$ cat config.mk
export PLATFORM = ihp-sg13g2
export DESIGN_NAME = fifo_reader_flat
export DESIGN_NICKNAME = d
export VERILOG_FILES = /design/src/rtl/fifo_reader_pkg.sv /design/src/rtl/fifo_reader_if.sv /design/src/rtl/fifo_reader_skid.sv /design/src/rtl/fifo_reader.sv /design/src/flat_wrapper.sv
export SDC_FILE = /design/constraint.sdc
export NUM_CORES = 1
export LEC_CHECK = 0
export ABC_CLOCK_PERIOD_IN_PS = 1440
export BUFFER_PORTS_ARGS = -buffer_cell sg13g2_buf_4
export CORE_AREA = 20 20 83 86
export CTS_BUF_LIST = sg13g2_buf_8
export DETAILED_ROUTE_END_ITERATION = 10
export DIE_AREA = 0 0 103 106
export GPL_ROUTABILITY_DRIVEN = 0
export PLACE_DENSITY = 0.66
export SLEW_MARGIN = 5
export SYNTH_ARGS = -nofsm -noshare
export SYNTH_HDL_FRONTEND = slang
export SYNTH_HIERARCHICAL = 1
export SYNTH_SLANG_ARGS = --single-unit
$ cat constraint.sdc
create_clock -name clock -period 1.44 [get_ports clock]
set_input_delay 0.288 -clock clock [delete_from_list [all_inputs] [get_ports clock]]
set_output_delay 0.288 -clock clock [all_outputs]
set_load 0.005 [all_outputs]
$ cat src/rtl/fifo_reader_pkg.sv
// fifo_reader_pkg: shared widths, types and the pop-credit rule for the FIFO read-side drain engine
package fifo_reader_pkg;
  localparam int FIFO_W = 8;
  typedef logic [FIFO_W-1:0] fifo_word_t;
  typedef logic [1:0] occ_t;
  // Words already owed to the buffer after this edge must stay below its 2 slots
  function automatic logic has_credit(occ_t occ, logic inflight, logic pop);
    return ({1'b0, occ} + {2'b0, inflight} - {2'b0, pop}) < 3'd2;
  endfunction
endpackage

$ cat src/rtl/fifo_reader_if.sv
// fifo_reader_if: FIFO read port plus downstream valid/ready stream; master is the reader side
interface fifo_reader_if
  import fifo_reader_pkg::*;
#(parameter int WIDTH = FIFO_W);
  logic fifo_empty;
  logic fifo_read_en;
  logic [WIDTH-1:0] fifo_data;
  logic m_valid;
  logic m_ready;
  logic [WIDTH-1:0] m_data;
  modport master(input fifo_empty, fifo_data, m_ready, output fifo_read_en, m_valid, m_data);
  modport slave(output fifo_empty, fifo_data, m_ready, input fifo_read_en, m_valid, m_data);
endinterface

$ cat src/rtl/fifo_reader_skid.sv
// fifo_reader_skid: 2-entry in-order skid buffer; e0 is the head, e1 holds the word queued behind it
module fifo_reader_skid
  import fifo_reader_pkg::*;
#(parameter int WIDTH = FIFO_W) (
  input  logic             clock,
  input  logic             reset,
  input  logic             wr_en,
  input  logic [WIDTH-1:0] wr_data,
  input  logic             pop,
  output occ_t             occ,
  output logic [WIDTH-1:0] head
);
  occ_t occ_q, occ_d, base;
  logic [WIDTH-1:0] e0_q, e0_d, e1_q, e1_d;
  // base is the occupancy left after the pop; a write lands in the first free slot
  always_comb begin
    base = occ_q - occ_t'(pop);
    occ_d = base + occ_t'(wr_en);
    e0_d = (wr_en && base == 2'd0) ? wr_data : pop ? e1_q : e0_q;
    e1_d = (wr_en && base == 2'd1) ? wr_data : e1_q;
  end
  always_ff @(posedge clock or posedge reset) begin
    if (reset) begin
      occ_q <= '0;
      e0_q <= '0;
      e1_q <= '0;
    end else begin
      occ_q <= occ_d;
      e0_q <= e0_d;
      e1_q <= e1_d;
    end
  end
  assign occ = occ_q;
  assign head = e0_q;
endmodule

$ cat src/rtl/fifo_reader.sv
// fifo_reader: pops the FIFO under a 2-word credit, absorbs its 1-cycle read latency, re-presents words on valid/ready.
// FIFO_READER_STATS_EN adds the CNT_W parameter and the word_count delivered-word counter.
module fifo_reader
  import fifo_reader_pkg::*;
#(
  parameter int WIDTH = FIFO_W
`ifdef FIFO_READER_STATS_EN
  , parameter int CNT_W = 16
`endif
) (
  input logic clock,
  input logic reset,
  input logic enable,
  fifo_reader_if.master bus
`ifdef FIFO_READER_STATS_EN
  , output logic [CNT_W-1:0] word_count
`endif
);
  occ_t occ;
  logic [WIDTH-1:0] head;
  logic m_valid, pop_out, rd_en, inflight_q, inflight_d;
  assign m_valid = occ != 2'd0;
  assign pop_out = m_valid && bus.m_ready;
  // m_ready reaches rd_en combinationally so a full buffer can refill on the cycle it drains
  assign rd_en = !reset && enable && !bus.fifo_empty && has_credit(occ, inflight_q, pop_out);
  always_comb inflight_d = rd_en;
  always_ff @(posedge clock or posedge reset) begin
    if (reset) inflight_q <= 1'b0;
    else inflight_q <= inflight_d;
  end
  fifo_reader_skid #(.WIDTH(WIDTH)) u_skid (
    .clock(clock),
    .reset(reset),
    .wr_en(inflight_q),
    .wr_data(bus.fifo_data),
    .pop(pop_out),
    .occ(occ),
    .head(head)
  );
  assign bus.fifo_read_en = rd_en;
  assign bus.m_valid = m_valid;
  assign bus.m_data = head;
`ifdef FIFO_READER_STATS_EN
  logic [CNT_W-1:0] word_count_q, word_count_d;
  always_comb word_count_d = word_count_q + CNT_W'(pop_out);
  always_ff @(posedge clock or posedge reset) begin
    if (reset) word_count_q <= '0;
    else word_count_q <= word_count_d;
  end
  assign word_count = word_count_q;
`endif
endmodule
$ cat src/flat_wrapper.sv
// flat-port wrapper written by rule: the top's interface ports become plain ports
module fifo_reader_flat import fifo_reader_pkg::*;
#(
  parameter int WIDTH = FIFO_W

)
  (clock, reset, enable, bus_fifo_empty, bus_fifo_data, bus_m_ready, bus_fifo_read_en, bus_m_valid, bus_m_data);
  fifo_reader_if #(.WIDTH(WIDTH)) bus_i ();
  input logic clock;
  input logic reset;
  input logic enable;
  input wire logic [$bits(bus_i.fifo_empty)-1:0] bus_fifo_empty;
  input wire logic [$bits(bus_i.fifo_data)-1:0] bus_fifo_data;
  input wire logic [$bits(bus_i.m_ready)-1:0] bus_m_ready;
  output wire logic [$bits(bus_i.fifo_read_en)-1:0] bus_fifo_read_en;
  output wire logic [$bits(bus_i.m_valid)-1:0] bus_m_valid;
  output wire logic [$bits(bus_i.m_data)-1:0] bus_m_data;
  assign bus_i.fifo_empty = bus_fifo_empty;
  assign bus_i.fifo_data = bus_fifo_data;
  assign bus_i.m_ready = bus_m_ready;
  assign bus_fifo_read_en = bus_i.fifo_read_en;
  assign bus_m_valid = bus_i.m_valid;
  assign bus_m_data = bus_i.m_data;
  fifo_reader #(.WIDTH(WIDTH)) u_core (.clock(clock), .reset(reset), .enable(enable), .bus(bus_i));
endmodule
==> results.md, run 1 <==
* Run status: complete, no violations
* Gr usage total at 0.0378
* Area added between synthesis and finish at 25.9%
* Crit. Startpoint: u_core/u_skid/occ[1]$_DFF_PP0_
* VDD IR-drop max at 5400 uV
* Power Density at 992 nW/um^2
* Req. time, crit path at 1.46 ns
* Number of setup violations in the final report at 0
* Sequential element share of the synthesized area at 0.567
* Clock skew at 0.00101 ns
* Via count at 572
* Critical path capture point type: flop
* Global route overflow at 0
* Clk sinks at 19
* RSZ-0062 raised after global routing: false
* Post-DP HPWL at 2030 um
* Starting density of the core at 0.435
* Max-Cap Viols at 0
* Top cells by area, synth: dfrbpq_1 (57%), mux2_1 (18%), mux2_2 (9.7%)
* Gr busiest metal: Metal2
* Clock Tree Buf Depth at 2
* Tap cells at 0
* Nets at 112
* Max-fanout violation count at 0
* Die height at 106 um
* PostCTS Resize Cnt at 0
* Initial antenna violation count at 0
* Largest net degree at the start of global routing at 9
* Hold WS at 0.316 ns
* Post-DRT Antenna Nets at 0
* Bufs and invs on worst path at 1
* Worst-path maximum fanout at 8
* Leak at 0.124 uW
* Die area at 10,900 um^2
* CP cell instances: or2_1, nand2_1, inv_1, xnor2_1, nand2_2, mux2_1
* Worst Setup Start Kind: flop
* Metal4 Wirelength at 5 um
* Max Clk Rate at 816 MHz
* H-tree depth at 2
* Worst Min Path Start: u_core/u_skid/e1_q[4]$_DFFE_PP0P_
* Share of layout cells above drive strength 1 at 0.367
* Drt via density at 5.84
* Root Driver: buf_8
* Reg clk slew, reported paths at 0.02 ns
* Syn Nets at 80
* # fillers at 199
* Slew HR at 0.912
* Slowest stage delay, CP at 0.24 ns
* Syn avg cell area at 24.5 um^2
* Cell count after synthesis at 67
* Total Power at 2050 uW
* Num CTS Buffers at 5
* Io pins at 23
* Metal4 usage at 0
* Metal3 usage at 0.0609
* Setup bufs post-CTS at 0
* Final period util at 0.851
* Drt wl/cell at 26.1 um
* PortBufs at 22
* Crit path max-delay family: simple AND/OR/NAND/NOR gates
* GR Util Metal2 at 0.0952
* Crit-path slowest cell: dfrbpq_1
* Antenna Cells at 0
* First-iteration detailed-routing DRC count at 12
* Reg2Reg Launch Point: u_core/u_skid/occ[1]$_DFF_PP0_
* Arrival @ worst endpoint at 1.25 ns
* Core Region at 3770 um^2
* Min Tclk post-route at 1.23 ns
* Die W at 103 um
* Cell taking the most area after synthesis: dfrbpq_1
* Worst Hold Class: flop to flop
* Drc violations at 0
* Critical path class: flop to flop
* Area share of the largest cell type after synthesis at 0.567
* Synth warn at 5
* Netlist Area Pre-Place at 1640 um^2
* Yosys reg bits at 19
* WL Metal2 at 1360 um
* Final Max Slew Viols at 0
* Slew @ Worst Pin at 0.222 ns
* Worst slack, placed at 0.219 ns
* Row count at 16
* First-pass GRT wire length at 4200 um
* CTS Hold Buffers Added at 0
* Wire length on Metal3 at 1190 um
* Setup TNS Final at 0 ns
* Number of global-route vias before repair at 631
* CTS tree: built
* TritonRoute pass-1 iters at 3
* Count of final hold-check violations at 0
* Skew-Pair Late Insertion Delay at 0.14 ns
* Fin worst setup slack at 0.214 ns
* Count of cell types in the netlist at 16
* Routed wire length at 2550 um
==> registers in the layout, summed over array words and instances, names as in the netlist <==
name / cells
u_core/inflight_q: 1
u_core/u_skid/head: 8
u_core/u_skid/e1_q: 8
u_core/u_skid/occ: 2
==> worst paths after layout <==
check / slack (ns) / cells past startpoint / endpoint
setup / recovery: 0.21 / 6 / u_core/u_skid/head[2]$_DFFE_PP0P_
hold / removal: 0.32 / 1 / u_core/u_skid/e1_q[4]$_DFFE_PP0P_
setup reg to reg: 0.21 / 6 / u_core/u_skid/head[2]$_DFFE_PP0P_
hold reg to reg: 0.32 / 1 / u_core/u_skid/e1_q[4]$_DFFE_PP0P_
max in group asynchronous: 0.74 / 3 / u_core/u_skid/head[5]$_DFFE_PP0P_
min in group asynchronous: 0.35 / 2 / u_core/inflight_q$_DFF_PP0_
==> stage by stage <==
stage                     std cells  utilization  area, um^2
final                            98        0.548        2070
after floorplan                  67            -        1640
after CTS                        98        0.548        2070
after detailed placement         92        0.515        1940
after global placement           92        0.515        1940
after global routing             98        0.548        2070
==> Yosys cell counts <==
cell / number
or2_1: 1
a22oi_1: 2
nand2_1: 1
mux2_1: 16
and4_1: 1
inv_1: 4
buf_2: 1
xnor2_1: 3
buf_16: 1
and2_1: 1
o21ai_1: 2
nand2_2: 1
dfrbpq_1: 19
nor2_1: 2
mux2_2: 8
nor2b_1: 4
==> power by group <==
group          total, uW  switching [uW]  internal [uW]
Sequential          1130            91.3           1040
Clock                391             133            257
Combinational        529             151            379
==> metal layers <==
| layer | up-vias | part of all wire |
|---|---|---|
| Metal3 | 2 | 0.47 |
| Metal5 | - | 0 |
| Metal2 | 258 | 0.53 |
| Metal1 | 312 | - |
| Metal4 | 0 | 0.0020 |
==> placed cells by master (no fill, tap or decap), drive strengths merged <==
cell type	Yosys	final
mux2	24	24
a22oi	2	2
o21ai	2	2
or2	1	1
buf	2	32
and2	1	1
dfrbpq	19	19
inv	4	5
and4	1	1
xnor2	3	3
nor2	2	2
nor2b	4	4
nand2	2	2
==> logic make-up (layout without fill, tap and decap cells) <==
group                     after synthesis  in the layout  share of synthesized area
muxes                                  24             24                      0.274
DFF                                    19             19                      0.567
and+or+nand+nor                        11             11                     0.0619
buffers and inverters                   6             37                     0.0464
AOI/OAI and AO/OA                       4              4                     0.0243
xor gates and xnor gates                3              3                     0.0265
==> area by class of cell <==
| type | count | area, um^2 | share of cell area |
|---|---|---|---|
| Inverter | 4 | 21.8 | 0.0105 |
| Clock inverter | 1 | 5.44 | 0.00263 |
| Multi-Input combinational cell | 42 | 635 | 0.307 |
| Timing Repair Buffer | 27 | 356 | 0.172 |
| Clock buffer | 5 | 118 | 0.0571 |
| Sequential cell | 19 | 931 | 0.450 |
Power figures use the tool's default switching activity.
==> run 2: changes to the inputs <==
--- a/config.mk
+++ b/config.mk
@@ -7,14 +7,13 @@
 export LEC_CHECK = 0
 export ABC_CLOCK_PERIOD_IN_PS = 1440
 export BUFFER_PORTS_ARGS = -buffer_cell sg13g2_buf_4
-export CORE_AREA = 20 20 83 86
+export CORE_AREA = 25 25 88 91
 export CTS_BUF_LIST = sg13g2_buf_8
+export CTS_CLUSTER_DIAMETER = 120
 export DETAILED_ROUTE_END_ITERATION = 10
-export DIE_AREA = 0 0 103 106
+export DIE_AREA = 0 0 113 116
 export GPL_ROUTABILITY_DRIVEN = 0
-export PLACE_DENSITY = 0.66
 export SLEW_MARGIN = 5
 export SYNTH_ARGS = -nofsm -noshare
 export SYNTH_HDL_FRONTEND = slang
-export SYNTH_HIERARCHICAL = 1
 export SYNTH_SLANG_ARGS = --single-unit
==> run 2 against run 1 <==
Against the previous run: critical path depth did not move; via count fell by 3.3%; non-clock buffer count fell by 2; critical path type is now input pin to primary output; core utilization fell by 3.9 points; critical endpoint is now bus_fifo_read_en; setup slack improved by 0.014 ns.
==> results.md, run 2 <==
* Top-count cell post-synth: mux2_1 (was dfrbpq_1)
* Worst Setup Start Kind: input pin (was flop)
* CTS Hold Buffers Added at 0 (unchanged)
* Worst slack, placed at 0.240 ns (was 0.219 ns)
* Syn Nets at 78 (was 80)
* Inst Count DP at 89 (was 92)
* Tap cells at 0 (unchanged)
* Power Density at 850 nW/um^2 (was 992 nW/um^2)
* Total Power at 1730 uW (was 2050 uW)
* Gr usage total at 0.0331 (was 0.0378)
* Starting density of the core at 0.396 (was 0.435)
* Share of layout cells above drive strength 1 at 0.347 (was 0.367)
* Die height at 116 um (was 106 um)
* Max-fanout violation count at 0 (unchanged)
* Worst-path maximum fanout at 5 (was 8)
* Drt wl/cell at 29.3 um (was 26.1 um)
* Drc violations at 0 (unchanged)
* Die area at 13,100 um^2 (was 10,900 um^2)
* Sequential element share of the synthesized area at 0.586 (was 0.567)
* Top cells by area, synth: dfrbpq_1 (59%), mux2_1 (29%), inv_1 (1.4%) (was dfrbpq_1 (57%), mux2_1 (18%), mux2_2 (9.7%))
* Worst Min Path Start: bus_fifo_empty (was u_core/u_skid/e1_q[4]$_DFFE_PP0P_)
* Clock Tree Buf Depth at 2 (unchanged)
* Req. time, crit path at 1.15 ns (was 1.46 ns)
* Count of cell types in the netlist at 18 (was 16)
* Die W at 113 um (was 103 um)
* Number of setup violations in the final report at 0 (unchanged)
* Netlist Area Pre-Place at 1590 um^2 (was 1640 um^2)
* Fin worst setup slack at 0.229 ns (was 0.214 ns)
* Worst Hold Class: input pin to flop (was flop to flop)
* Largest net degree at the start of global routing at 9 (unchanged)
* Area post-placement at 1920 um^2 (was 1940 um^2)
* Final period util at 0.841 (was 0.851)
* Commonest non-fill, non-tap cell in the layout: mux2_1 (was buf_4)
* Count of final hold-check violations at 0 (unchanged)
* Cell taking the most area after synthesis: dfrbpq_1 (unchanged)
* Metal4 Wirelength at 9 um (was 5 um)
* Root Driver: buf_8 (unchanged)
* Post-DP HPWL at 2170 um (was 2030 um)
* Area share of the largest cell type after synthesis at 0.586 (was 0.567)
* Min Tclk post-route at 1.21 ns (was 1.23 ns)
* Routed wire length at 2780 um (was 2550 um)
* Critical path capture point type: primary output (was flop)
* Yosys reg bits at 19 (unchanged)
* Antenna Cells at 0 (unchanged)
* Max-Cap Viols at 0 (unchanged)
* Synth warn at 1 (was 5)
* PortBufs at 22 (unchanged)
* Slew @ Worst Pin at 0.254 ns (was 0.222 ns)
* Post-DRT Antenna Nets at 0 (unchanged)
* H-tree depth at 2 (unchanged)
* Setup TNS Final at 0 ns (unchanged)
* Hold depth at 2 (was 1)
* Flop2flop setup slack at 0.40 ns (was 0.21 ns)
* Row count at 17 (was 16)
* Cell area after layout at 2040 um^2 (was 2070 um^2)
* Reg2reg end: u_core.u_skid.head[6]$_DFFE_PP0P_ (was u_core/u_skid/head[2]$_DFFE_PP0P_)
* Number of global-route vias before repair at 647 (was 631)
* Via count at 553 (was 572)
* TritonRoute pass-1 iters at 3 (unchanged)
* Cell count after synthesis at 65 (was 67)
* PostCTS Resize Cnt at 0 (unchanged)
* Reg clk slew, reported paths at 0.03 ns (was 0.02 ns)
* Highest metal used: Metal4 (unchanged)
* Run status: complete, no violations (unchanged)
* Worst Hold Path EP: u_core.inflight_q$_DFF_PP0_ (was u_core/u_skid/e1_q[4]$_DFFE_PP0P_)
* Io pins at 23 (unchanged)
* First-pass GRT wire length at 4530 um (was 4200 um)
* Skew-Pair Late Insertion Delay at 0.14 ns (about the same)
* Core Region at 4010 um^2 (was 3770 um^2)
* Most frequent cells in the layout: mux2_1 (25), buf_4 (22), dfrbpq_1 (19) (was buf_4 (22), dfrbpq_1 (19), mux2_1 (16))
* Storage element area at 931 um^2 (unchanged)
* Slew HR at 0.899 (was 0.912)
* Setup bufs post-CTS at 0 (unchanged)
* Clk sinks at 19 (unchanged)
* WL Metal2 at 1460 um (was 1360 um)
* Syn avg cell area at 24.4 um^2 (was 24.5 um^2)
* CTS tree: built (unchanged)
* RSZ-0062 raised after global routing: false (unchanged)
* Nets at 109 (was 112)
* Drt via density at 5.82 (was 5.84)
* Final Max Slew Viols at 0 (unchanged)
* Global route overflow at 0 (unchanged)
* Arrival @ worst endpoint at 0.92 ns (was 1.25 ns)
* Reg2Reg Launch Point: u_core.u_skid.occ[1]$_DFF_PP0_ (was u_core/u_skid/occ[1]$_DFF_PP0_)
* Primary FF master, synth: dfrbpq_1 (unchanged)
* Area added between synthesis and finish at 28.5% (was 25.9%)
* Clock skew at 0.00204 ns (was 0.00101 ns)
* Wire length on Metal3 at 1320 um (was 1190 um)
* Fin cells at 95 (was 98)
* VDD IR-drop max at 1830 uV (was 5400 uV)
* Num CTS Buffers at 5 (unchanged)
* # fillers at 225 (was 199)
* Initial antenna violation count at 0 (unchanged)
* Max Clk Rate at 826 MHz (was 816 MHz)
* Critical path class: input pin to primary output (was flop to flop)
* R2R depth at 3 (was 6)
* Leak at 0.138 uW (was 0.124 uW)
* First-iteration detailed-routing DRC count at 57 (was 12)
* Top post-synthesis cells by count: mux2_1 (25), dfrbpq_1 (19), inv_1 (4), a21oi_1 (2), o21ai_1 (2) (was dfrbpq_1 (19), mux2_1 (16), mux2_2 (8), inv_1 (4), nor2b_1 (4))
* Multi-input logic area at 613 um^2 (was 635 um^2)
[run 2: cell types whose count changed after synthesis, sizes merged, moves of 2 or more]
| cell | delta |
|---|---|
| a21oi | +2 |
| xnor2 | -2 |
| nor2 | -2 |
| a22oi | -2 |
| nor2b | -3 |
[run 2: cells by family (layout without fill, tap and decap cells)]
| group | after synthesis | count (layout) | share of synthesized area |
|---|---|---|---|
| DFF | 19 | 19 | 0.586 |
| xor gates and xnor gates | 1 | 1 | 0.00914 |
| AOI/OAI and AO/OA | 4 | 4 | 0.0229 |
| buffers and inverters | 6 | 36 | 0.0274 |
| muxes | 25 | 25 | 0.286 |
| and+or+nand+nor | 10 | 10 | 0.0686 |
[run 2: layout make-up]
cell class / count / share of cell area
flip-flops and latches: 19 / 0.456
clock inverters: 1 / 0.00267
clock buffers: 5 / 0.0578
repair buffers: 25 / 0.168
multi-input cells: 40 / 0.301
inverters: 5 / 0.0142
[run 2: worst max-delay path by stage]
stage                     start                                end  slack (ns)  cells past startpoint
CTS                 bus_m_ready                   bus_fifo_read_en        0.24                      6
global route        bus_m_ready                   bus_fifo_read_en        0.13                      6
finish              bus_m_ready                   bus_fifo_read_en        0.23                      6
floorplan           bus_m_ready  u_core.u_skid.head[0]$_DFFE_PP0P_        0.45                      4
global placement    bus_m_ready                   bus_fifo_read_en        0.28                      6
detailed placement  bus_m_ready                   bus_fifo_read_en        0.24                      6
[run 2: critical path, cell delays in order]
cell,delay [ns]
buf_4,0.08
inv_1,0.05
o21ai_1,0.09
a21oi_1,0.10
nor4_1,0.17
buf_4,0.15
[run 2: stage by stage]
step / util / hold slack (ns)
6_report: 0.509 / 0.298
5_1_grt: 0.509 / 0.296
4_1_cts: 0.509 / 0.291
3_5_place_dp: 0.478 / 0.311
3_3_place_gp: 0.478 / 0.309
2_1_floorplan: - / 0.299
[run 2: power breakdown]
group | switching [uW] | internal (uW)
combinational | 88.9 | 240
clock | 131 | 257
sequential | 59.5 | 956
[run 2: layer usage]
layer,global-route usage,vias to the layer above
Metal1,-,303
Metal2,0.0774,246
Metal3,0.0568,4
Metal4,0,0
Metal5,0,-
==> run 3: changes to the inputs <==
--- a/config.mk
+++ b/config.mk
@@ -5,7 +5,8 @@
 export SDC_FILE = /design/constraint.sdc
 export NUM_CORES = 1
 export LEC_CHECK = 0
-export ABC_CLOCK_PERIOD_IN_PS = 1440
+export ABC_AREA = 1
+export ABC_CLOCK_PERIOD_IN_PS = 1100
 export BUFFER_PORTS_ARGS = -buffer_cell sg13g2_buf_4
 export CORE_AREA = 25 25 88 91
 export CTS_BUF_LIST = sg13g2_buf_8
@@ -13,6 +14,7 @@
 export DETAILED_ROUTE_END_ITERATION = 10
 export DIE_AREA = 0 0 113 116
 export GPL_ROUTABILITY_DRIVEN = 0
+export PLACE_DENSITY = 0.74
 export SLEW_MARGIN = 5
 export SYNTH_ARGS = -nofsm -noshare
 export SYNTH_HDL_FRONTEND = slang
==> constraint.sdc (replaced) <==
create_clock -name clock -period 1.1 [get_ports clock]
set_input_delay 0.22 -clock clock [delete_from_list [all_inputs] [get_ports clock]]
set_output_delay 0.22 -clock clock [all_outputs]
set_load 0.005 [all_outputs]
==> run 3 against run 2 <==
Against the previous run: hold slack worse by 0.032 ns; critical path depth up 2; count of clock-buffer cells in the layout unchanged; critical endpoint unchanged; cell count up 56%.
==> results.md, run 3 <==
* Top cells by area, synth: dfrbpq_1 (50%), nand2_2 (12%), nor2b_1 (8.4%) (was dfrbpq_1 (59%), mux2_1 (29%), inv_1 (1.4%))
* Area added between synthesis and finish at 25.2% (was 28.5%)
* Routed wire length at 3350 um (was 2780 um)
* Number of setup violations in the final report at 0 (unchanged)
* Primary FF master, synth: dfrbpq_1 (unchanged)
* Power Density at 989 nW/um^2 (was 850 nW/um^2)
* Number of global-route vias before repair at 879 (was 647)
* Hold depth at 3 (was 2)
* Metal4 Wirelength at 57 um (was 9 um)
* Bufs and invs on worst path at 2 (was 3)
* Netlist Area Pre-Place at 1840 um^2 (was 1590 um^2)
* Initial antenna violation count at 0 (unchanged)
* Most frequent cells in the layout: nand2_2 (23), buf_4 (21), dfrbpq_1 (18) (was mux2_1 (25), buf_4 (22), dfrbpq_1 (19))
* Simple-gate share of the synthesized area at 0.357 (was 0.0686)
* Post-DP HPWL at 2720 um (was 2170 um)
* Mux cell area share after synthesis at 0 (was 0.286)
* Area post-placement at 2150 um^2 (was 1920 um^2)
* Leak at 0.125 uW (was 0.138 uW)
* First-pass GRT wire length at 5580 um (was 4530 um)
* Comb pwr share at 0.195 (was 0.190)
* Syn Nets at 125 (was 78)
* Slew HR at 0.900 (was 0.899)
* Area share of the largest cell type after synthesis at 0.505 (was 0.586)
* Die area at 13,100 um^2 (unchanged)
* Count of final hold-check violations at 0 (unchanged)
* Clk sinks at 19 (unchanged)
* Slew @ Worst Pin at 0.251 ns (was 0.254 ns)
* Slowest stage delay, CP at 0.20 ns (was 0.17 ns)
* Net switching power figure at 434 uW (was 279 uW)
* PortBufs at 22 (unchanged)
* Reg2Reg Launch Point: u_core.u_skid.occ[0]$_DFF_PP0_ (was u_core.u_skid.occ[1]$_DFF_PP0_)
* Dominant combinational cell family by area after synthesis: simple AND/OR/NAND/NOR gates (was multiplexers)
* Post-DRT Antenna Nets at 0 (unchanged)
* CP cell instances: inv_4, nand3_1, nand2_2, nand2_2, nand2_2, nand2_2, nor2b_2, buf_8 (was buf_4, inv_1, o21ai_1, a21oi_1, nor4_1, buf_4)
* Compound-cell area share of the yosys netlist at 0.0472 (was 0.0229)
* Crit-path slowest cell: dfrbpq_2 (was nor4_1)
* Largest net degree at the start of global routing at 9 (unchanged)
* Tap cells at 0 (unchanged)
* Switching Fraction at 0.190 (was 0.161)
* VDD IR-drop max at 7670 uV (was 1830 uV)
* Clock skew at 0.00207 ns (was 0.00204 ns)
* Io pins at 23 (unchanged)
* Syn avg cell area at 16.5 um^2 (was 24.4 um^2)
* H-tree depth at 2 (unchanged)
* Worst Hold Class: input pin to flop (unchanged)
* TritonRoute pass-1 iters at 6 (was 3)
* Worst-path maximum fanout at 3 (was 5)
* Drt wl/cell at 22.6 um (was 29.3 um)
* Root Driver: buf_8 (unchanged)
* Via count at 817 (was 553)
* Synth warn at 1 (unchanged)
* Critical path capture point type: primary output (unchanged)
* Antenna Cells at 0 (unchanged)
* Critical path class: flop to primary output (was input pin to primary output)
* Starting density of the core at 0.460 (was 0.396)
* Max-fanout violation count at 0 (unchanged)
* Reg2reg end: u_core.u_skid.e1_q[4]$_DFFE_PP0P_ (was u_core.u_skid.head[6]$_DFFE_PP0P_)
* Flop2flop setup slack at 0.12 ns (was 0.40 ns)
* Cell area after layout at 2310 um^2 (was 2040 um^2)
* Gr usage total at 0.0401 (was 0.0331)
* Sequential element share of the synthesized area at 0.505 (was 0.586)
* Crit path max-delay family: simple AND/OR/NAND/NOR gates (was buffers and inverters)
* Count of cell types in the netlist at 17 (was 18)
* WL Metal2 at 1900 um (was 1460 um)
* Worst Hold Path EP: u_core.u_skid.e1_q[3]$_DFFE_PP0P_ (was u_core.inflight_q$_DFF_PP0_)
* Skew-Pair Late Insertion Delay at 0.14 ns (about the same)
* Share of layout cells above drive strength 1 at 0.385 (was 0.347)
* Cell count after synthesis at 112 (was 65)
* Most used cell, CP: nand2_2 (was buf_4)
* Reg clk slew, reported paths at 0.03 ns (about the same)
* Core Region at 4010 um^2 (unchanged)
* Die W at 113 um (unchanged)
* Max Clk Rate at 921 MHz
* First-iteration detailed-routing DRC count at 42 (was 57)
* Clock Tree Buf Depth at 2 (unchanged)
* Xor/xnor cell area share of the yosys netlist at 0.00787 (was 0.00914)
* Commonest non-fill, non-tap cell in the layout: nand2_2 (was mux2_1)
* Fin worst setup slack at 0.0142 ns (was 0.229 ns)
* Wire length on Metal3 at 1390 um (was 1320 um)
* Util after Layout at 0.576 (was 0.509)
* Nets at 162 (was 109)
* Clk network pwr share at 0.226 (was 0.224)
* CTS tree: built (unchanged)
* Drc violations at 0 (unchanged)
* Final period util at 0.987
* Max-Cap Viols at 0 (unchanged)
* Row count at 17 (unchanged)
* Global route overflow at 0 (unchanged)
* Min Tclk post-route at 1.09 ns
* Drt via density at 5.52 (was 5.82)
* Worst Setup Start Kind: flop (was input pin)
* Die height at 116 um (unchanged)
* R2R depth at 7 (was 3)
* P_int at 1850 uW (was 1450 uW)
* Worst slack, placed at 0.0513 ns (was 0.240 ns)
* Cell taking the most area after synthesis: dfrbpq_1 (unchanged)
* RSZ-0062 raised after global routing: true (was false)
* Run status: complete, no violations (unchanged)
* Final Max Slew Viols at 0 (unchanged)
* Sequential fraction of design power at 0.578 (was 0.586)
* Worst Min Path Start: bus_fifo_data[3] (was bus_fifo_empty)
* Num CTS Buffers at 5 (unchanged)
* Req. time, crit path at 0.88 ns (was 1.15 ns)
* Arrival @ worst endpoint at 0.87 ns (was 0.92 ns)
* Top post-synthesis cells by count: nand2_1 (20), nand2_2 (20), dfrbpq_1 (19), nor2b_1 (17) (was mux2_1 (25), dfrbpq_1 (19), inv_1 (4), a21oi_1 (2), o21ai_1 (2))
* Yosys reg bits at 19 (unchanged)
-- run 3: worst max path at each step --
stage                                              endpoint                            from  cells past startpoint  slack (ns)
after floorplan                            bus_fifo_read_en                           reset                      4        0.03
after global placement    u_core.u_skid.head[6]$_DFFE_PP0P_                     bus_m_ready                      7        0.08
after detailed placement  u_core.u_skid.head[4]$_DFFE_PP0P_                     bus_m_ready                      7        0.05
after CTS                                  bus_fifo_read_en  u_core.u_skid.occ[0]$_DFF_PP0_                      8       0.003
after global routing                       bus_fifo_read_en  u_core.u_skid.occ[0]$_DFF_PP0_                      8       -0.05
final                                      bus_fifo_read_en  u_core.u_skid.occ[0]$_DFF_PP0_                      8        0.01
-- run 3: final cells by class --
type	instances	area (um^2)
clock buffers	5	118
clock inverters	1	5.44
fillers	213	1700
inverters	6	47.2
multi-input cells	81	775
flip-flops and latches	19	933
repair buffers	36	430
-- run 3: repair_timing --
| action | 4_1_cts | 5_1_grt |
|---|---|---|
| pin swaps | 0 | 2 |
| gates resized for setup | 1 | 6 |
| endpoints found under the setup margin | 1 | 1 |
| gates cloned | 0 | 0 |
| hold buffers | 0 | 0 |
| setup buffers | 0 | 1 |
-- run 3: tightest hold or removal path, delay by kind of cell --
kind | cells | cell delay [ns]
buf+inv | 1 | 0.06
simple gates | 2 | 0.08
-- run 3: metal layers --
metal   vias up  GRT usage  share of wire
Metal2      353      0.108           0.57
Metal1      450          -              -
Metal3       14     0.0574           0.42
Metal4        0          0          0.017
Metal5        -          0              0
-- run 3: logic make-up (layout without fill, tap and decap cells) --
group	after synthesis	in the layout
buf+inv	12	48
flops	19	19
compound gates	9	9
simple gates	71	71
xor+xnor	1	1
-- run 3: metrics by stage --
| step | power (uW) | instances | setup TNS, ns | hold slack, ns |
|---|---|---|---|---|
| 2_1_floorplan | 1570 | 112 | 0 | 0.263 |
| 3_3_place_gp | 1760 | 141 | 0 | 0.274 |
| 3_5_place_dp | 1780 | 141 | 0 | 0.279 |
| 4_1_cts | 2300 | 147 | 0 | 0.258 |
| 5_1_grt | 2400 | 148 | -0.0494 | 0.264 |
| 6_report | 2280 | 148 | 0 | 0.266 |
-- run 3: power by group through the flow --
| stage | Combinational (uW) | Clock, uW | Sequential [uW] |
|---|---|---|---|
| floorplan | 266 | 0 | 1310 |
| global placement | 443 | 0 | 1320 |
| detailed placement | 451 | 0 | 1330 |
| CTS | 454 | 527 | 1320 |
| global route | 499 | 561 | 1340 |
| finish | 446 | 517 | 1320 |
